$ cat src/rtl/rv32i_fetch_pkg.sv
// Shared types and constants for the RV32I instruction-fetch stage.
package rv32i_fetch_pkg;

  typedef enum logic [1:0] {
    BOOT   = 2'd0,
    RUN    = 2'd1,
    HALTED = 2'd2,
    FAULT  = 2'd3
  } fetch_state_t;

  localparam logic [31:0] RESET_PC_DEFAULT = 32'h0000_0000;
  localparam logic [31:0] PC_STEP          = 32'd4;

endpackage

$ cat src/rtl/instr_fetch.sv
// Instruction-fetch stage: PC sequencing, single-entry output register with
// valid/ready handshake, redirect/halt control and sticky fetch fault.
//
// state  | meaning
// BOOT   | one idle cycle after reset release, no read
// RUN    | fetching sequentially from pc
// HALTED | no new reads; pending instruction may still drain
// FAULT  | terminal until reset; fetch_fault set, output squashed
module instr_fetch
  import rv32i_fetch_pkg::*;
#(
  parameter int          DATA_WIDTH = 32,
  parameter int          ADDR_WIDTH = 12,
  parameter logic [31:0] RESET_PC   = RESET_PC_DEFAULT
) (
  input  logic                  clock,
  input  logic                  reset,
  output logic                  imem_read_enable,
  output logic [ADDR_WIDTH-1:0] imem_read_address,
  input  logic [DATA_WIDTH-1:0] imem_read_data,
  input  logic                  redirect_valid,
  input  logic [31:0]           redirect_pc,
  input  logic                  halt_req,
  output logic                  if_valid,
  input  logic                  if_ready,
  output logic [DATA_WIDTH-1:0] if_instr,
  output logic [31:0]           if_pc,
  output logic                  fetch_fault,
  output logic [31:0]           fault_pc,
  output logic [31:0]           fetch_count
);

  fetch_state_t          state_q, state_d;
  logic [31:0]           pc_q, pc_d;
  logic                  valid_q, valid_d;
  logic [DATA_WIDTH-1:0] instr_q, instr_d;
  logic [31:0]           if_pc_q, if_pc_d;
  logic [31:0]           fault_pc_q, fault_pc_d;
  logic [31:0]           count_q, count_d;
  logic                  load;
  logic                  handshake;
  logic                  pc_oob;

  assign handshake = valid_q && if_ready;
  // Any bit above the word-address range means the PC left instruction memory.
  assign pc_oob    = (pc_q[31:ADDR_WIDTH+2] != '0);

  always_comb begin
    state_d    = state_q;
    pc_d       = pc_q;
    valid_d    = valid_q;
    instr_d    = instr_q;
    if_pc_d    = if_pc_q;
    fault_pc_d = fault_pc_q;
    count_d    = handshake ? count_q + 32'd1 : count_q;
    load       = 1'b0;
    if (handshake) valid_d = 1'b0;

    case (state_q)
      BOOT: state_d = RUN;
      RUN, HALTED: begin
        if (redirect_valid) begin
          valid_d = 1'b0;
          if (redirect_pc[1:0] != 2'b00) begin
            state_d    = FAULT;
            fault_pc_d = redirect_pc;
          end else begin
            pc_d    = redirect_pc;
            state_d = (state_q == HALTED && halt_req) ? HALTED : RUN;
          end
        end else if (state_q == HALTED) begin
          if (!halt_req) state_d = RUN;
        end else if (pc_oob) begin
          state_d    = FAULT;
          fault_pc_d = pc_q;
          valid_d    = 1'b0;
        end else if (halt_req) begin
          state_d = HALTED;
        end else if (!valid_q || if_ready) begin
          load    = 1'b1;
          valid_d = 1'b1;
          instr_d = imem_read_data;
          if_pc_d = pc_q;
          pc_d    = pc_q + PC_STEP;
        end
      end
      FAULT: valid_d = 1'b0;
    endcase
  end

  always_ff @(posedge clock or negedge reset) begin
    if (!reset) begin
      state_q    <= BOOT;
      pc_q       <= RESET_PC;
      valid_q    <= 1'b0;
      instr_q    <= '0;
      if_pc_q    <= '0;
      fault_pc_q <= '0;
      count_q    <= '0;
    end else begin
      state_q    <= state_d;
      pc_q       <= pc_d;
      valid_q    <= valid_d;
      instr_q    <= instr_d;
      if_pc_q    <= if_pc_d;
      fault_pc_q <= fault_pc_d;
      count_q    <= count_d;
    end
  end

  assign imem_read_enable  = load;
  assign imem_read_address = pc_q[ADDR_WIDTH+1:2];
  assign if_valid          = valid_q;
  assign if_instr          = instr_q;
  assign if_pc             = if_pc_q;
  assign fetch_fault       = (state_q == FAULT);
  assign fault_pc          = fault_pc_q;
  assign fetch_count       = count_q;

endmodule

$ cat config.mk
export PLATFORM = ihp-sg13g2
export DESIGN_NAME = instr_fetch
export DESIGN_NICKNAME = d
export VERILOG_FILES = /design/src/rtl/rv32i_fetch_pkg.sv /design/src/rtl/instr_fetch.sv
export SDC_FILE = /design/constraint.sdc
export NUM_CORES = 1
export LEC_CHECK = 0
export ABC_AREA = 1
export BUFFER_PORTS_ARGS = -buffer_cell sg13g2_buf_2
export CORE_MARGIN = 24
export CORE_UTILIZATION = 40
export DETAILED_ROUTE_END_ITERATION = 10
export PLACE_DENSITY = 0.61
export SKIP_LAST_GASP = 1
export SYNTH_ARGS = -nofsm -noshare
export SYNTH_HDL_FRONTEND = slang
export SYNTH_SLANG_ARGS = --single-unit
$ cat constraint.sdc
create_clock -name clock -period 5.9 [get_ports clock]
set_clock_uncertainty 0.05 [all_clocks]
set_input_delay 1.18 -clock clock [delete_from_list [all_inputs] [get_ports clock]]
set_output_delay 1.18 -clock clock [all_outputs]
set_load 0.01 [all_outputs]
==> summary.log <==
[status] outcome complete, but fails checks
[status] failing checks max-fanout violations
[sta] min setup slack post-route 2090 ps
[clock_tree] number of cells upsized or downsized after cts 0
[critical_path] FF-to-FF Start pc_q[24]
[floorplan] top-level I/O count 212
[critical_path] Reg2Reg Setup Slack 3460 ps
[critical_path] capturing point of the worst reg2reg path if_pc[5]
[sta] clock period minus final worst setup slack 3810 ps
[flow_run] total of max-cap violations 0
[placed_design] area post-placement 15100 um2
[placed_design] detailed placer's ending HPWL 23900 um
[sta] transition time of the tightest slew-check pin 309 ps
[yosys] Post-Syn Nets 787
[yosys] synthesized area divided by synthesized cell count 18.1 um2
[yosys] number of synthesized register bits 163
[sta] accumulated negative setup slack 0 ps
[yosys] synthesized netlist cell count 718
[placed_design] last weighted congestion value of the routability-driven placer 0.617
[cells_and_area] nets@finish 1072
[power] LEAKAGE 1080 nW
[sta] max frequency 263 MHz
[floorplan] die boundary height 228 um
[critical_path] critical path capture point type output port
[floorplan] area of the placeable core 32000 um2
[yosys] most common flop cell mapped by yosys sg13g2_dfrbpq_1
[placed_design] DP Worst Slack 2050 ps
[cells_and_area] fraction of final layout cells sized beyond drive strength 1 26.5%
[clock_tree] clock slew at reported path FFs 20 ps
[critical_path] Max Fanout on Critical Path 8
[power] total power 3.32 mW
[global_route] antenna violations before repair 0
[yosys] leading post-synthesis cells by cell area sg13g2_dfrbpq_1 (61%), sg13g2_o21ai_1 (6.6%), sg13g2_mux2_1 (6.0%), sg13g2_nand2_1 (6.0%), sg13g2_a21oi_1 (3.1%)
[clock_tree] CTS tree done
[hold_path] path class of the lowest-slack min-delay path reg2reg
[route] total number of vias 5743
[cells_and_area] post-route cell area 16600 um2
[floorplan] die area 52100 um2
[sta] pins over their fanout limit 1
[route] final routed wire length divided by cell count 29.5 um
[critical_path] launching element type of the critical path primary input
[critical_path] Critical Setup Path Class in2out
[sta] RSZ-0062 raised after global routing no
[power] VDD IR max 5.69 mV
[yosys] Synth Cell Area 13000 um2
[clock_tree] number of buffers between clock root and the deepest sink 3
[route] via density per instance 5.72
[critical_path] required time at the worst-slack endpoint 4670 ps
[yosys] most numerous cell in the Yosys netlist sg13g2_dfrbpq_1
[yosys] portion of synthesized cell area occupied by the leading cell type 61.5%
[route] total detailed-routing wirelength 29600 um
[global_route] gr usage total 7.42%
[floorplan] starting density of the core 40.6%
[clock_tree] latest clock arrival within the worst-skew pair 380 ps
[sta] Final setup viols 0
[hold_path] Cells on Worst Hold Path 1
[global_route] total global routing overflow 0
[route] topmost layer with routed signal wires Metal4
[clock_tree] maximum level of the CTS H-tree 5
[yosys] synth unique cells 24
[floorplan] horizontal die dimension 228 um
[yosys] sequential area share after synthesis 61.5%
[sta] max-slew violation total from the final report 0
[power] switching part of the total power 19.3%
[route] Antenna Nets Post-Route 0
[sta] relative max-transition margin 87.7%
[global_route] via count of the first global-routing pass 6107
[hold_path] critical hold path startpoint if_pc[15]
[route] DRC violation total after the first TritonRoute iteration 252
[clock_tree] post-CTS repair timing setup buffer count 0
[sta] Final Hold Fails 0
[cells_and_area] Layout Cells excl Fill 1004
[critical_path] worst reg2reg path depth 12
[sta] Tcrit/Tclk final 64.6%
[global_route] maximum number of pins on one net before global-route repair 17
[yosys] cell type with the highest aggregate area in the netlist sg13g2_dfrbpq_1
[cells_and_area] n_diodes 0
[floorplan] FP Rows 47
[hold_path] endpoint of the worst hold path if_pc[15]
[cells_and_area] Layout Area Growth over Synthesis 27.7%
[power] proportion of power drawn by flip-flops and latches 53.7%
[global_route] wire length of the first global-routing pass 43200 um
[cells_and_area] Util after Layout 51.9%
[clock_tree] Clock Tree Root sg13g2_buf_8
[power] total internal power 2.67 mW
[power] Pwr Density 200 nW/um2
[sta] final hold slack 220 ps
[clock_tree] number of hold-repair buffers added at the cts stage 0
[clock_tree] TritonCTS Buffers 49
[placed_design] Placed Cells 952
[power] power share of the combinational group 11.2%
[clock_tree] clock net sink count 163
[route] amount of wire on Metal3 after detailed routing 15000 um
[route] Metal2 wire length 14200 um
[critical_path] worst endpoint data arrival time 2580 ps
[floorplan] number of tap instances 0
[power] Clk pwr share 35.2%
[yosys] top cells by instance count after synthesis sg13g2_dfrbpq_1 (163), sg13g2_nand2_1 (107), sg13g2_o21ai_1 (94)
[route] DRC Markers 0
[power] switching power 0.641 mW
[route] Metal4 wire length 415 um
[route] number of iterations in the first detailed-routing pass 4
[placed_design] number of port buffers 211
[yosys] Syn. warnings 1
## critical path, cell delays in order
cell,delay (ps)
sg13g2_buf_2,100
sg13g2_inv_1,60
sg13g2_nand2b_1,80
sg13g2_nor3_1,100
sg13g2_nand3_1,220
sg13g2_nor3_1,240
sg13g2_nand2_1,270
sg13g2_inv_1,200
sg13g2_buf_2,130
## layout make-up
cell class,count,area (um2)
inverter,70,381
fill,1793,15400
multi-input combinational,444,4330
timing repair buffer,275,2380
sequential,163,7990
clock inverter,3,16.3
clock buffer,49,1500
## per-layer routing
metal   up-vias  global-route usage (%)
Metal1     3058                       -
Metal2     2616                    16.5
Metal3       69                    13.4
Metal4        0                       0
Metal5        -                       0
## cells by family (layout without fill, tap and decap cells)
group                     Yosys count  in the layout  share of synthesized area (%)
AOI/OAI and AO/OA                 150            150                           10.8
buffers and inverters             111            397                           5.22
DFF                               163            163                           61.5
xor gates and xnor gates           18             18                           2.01
and+or+nand+nor                   233            233                           14.5
muxes                              43             43                           6.01
## cells in the final DEF, fill, tap and decap left out, types with 5 or more instances in the layout
| cell type | n |
|---|---|
| sg13g2_nor2_1 | 46 |
| sg13g2_nand2_1 | 107 |
| sg13g2_nor2b_1 | 25 |
| sg13g2_nor3_1 | 12 |
| sg13g2_a21o_1 | 6 |
| sg13g2_buf_1 | 64 |
| sg13g2_a22oi_1 | 5 |
| sg13g2_buf_2 | 211 |
| sg13g2_nand3_1 | 14 |
| sg13g2_dfrbpq_1 | 163 |
| sg13g2_inv_1 | 73 |
| sg13g2_mux2_1 | 43 |
| sg13g2_buf_8 | 33 |
| sg13g2_o21ai_1 | 94 |
| sg13g2_nor4_1 | 5 |
| sg13g2_nand4_1 | 9 |
| sg13g2_xor2_1 | 8 |
| sg13g2_xnor2_1 | 10 |
| sg13g2_a21oi_1 | 44 |
| sg13g2_buf_16 | 16 |
## power groups by stage
stage                     Clock [mW]  Combinational (mW)  Sequential (mW)
after floorplan                    0               0.167             1.80
after global placement             0               0.377             1.79
after detailed placement           0               0.378             1.79
after CTS                       1.18               0.379             1.78
after global routing            1.24               0.414             1.80
final                           1.17               0.371             1.78
## worst max-delay path by stage
stage / from / endpoint / slack (ps) / depth (start not counted)
finish: redirect_valid / imem_read_enable / 2090 / 9
global route: redirect_valid / imem_read_enable / 1810 / 9
CTS: redirect_valid / imem_read_enable / 2060 / 9
global placement: redirect_valid / imem_read_enable / 2130 / 9
detailed placement: redirect_valid / imem_read_enable / 2050 / 9
floorplan: redirect_valid / imem_read_enable / 2340 / 10
## flip-flops by register name (all words and copies together) (netlist names)
signal	count
fault_pc	32
fetch_count	32
if_instr	32
if_pc	32
if_valid	1
pc_q	32
state_q	2
Power figures use the tool's default switching activity.
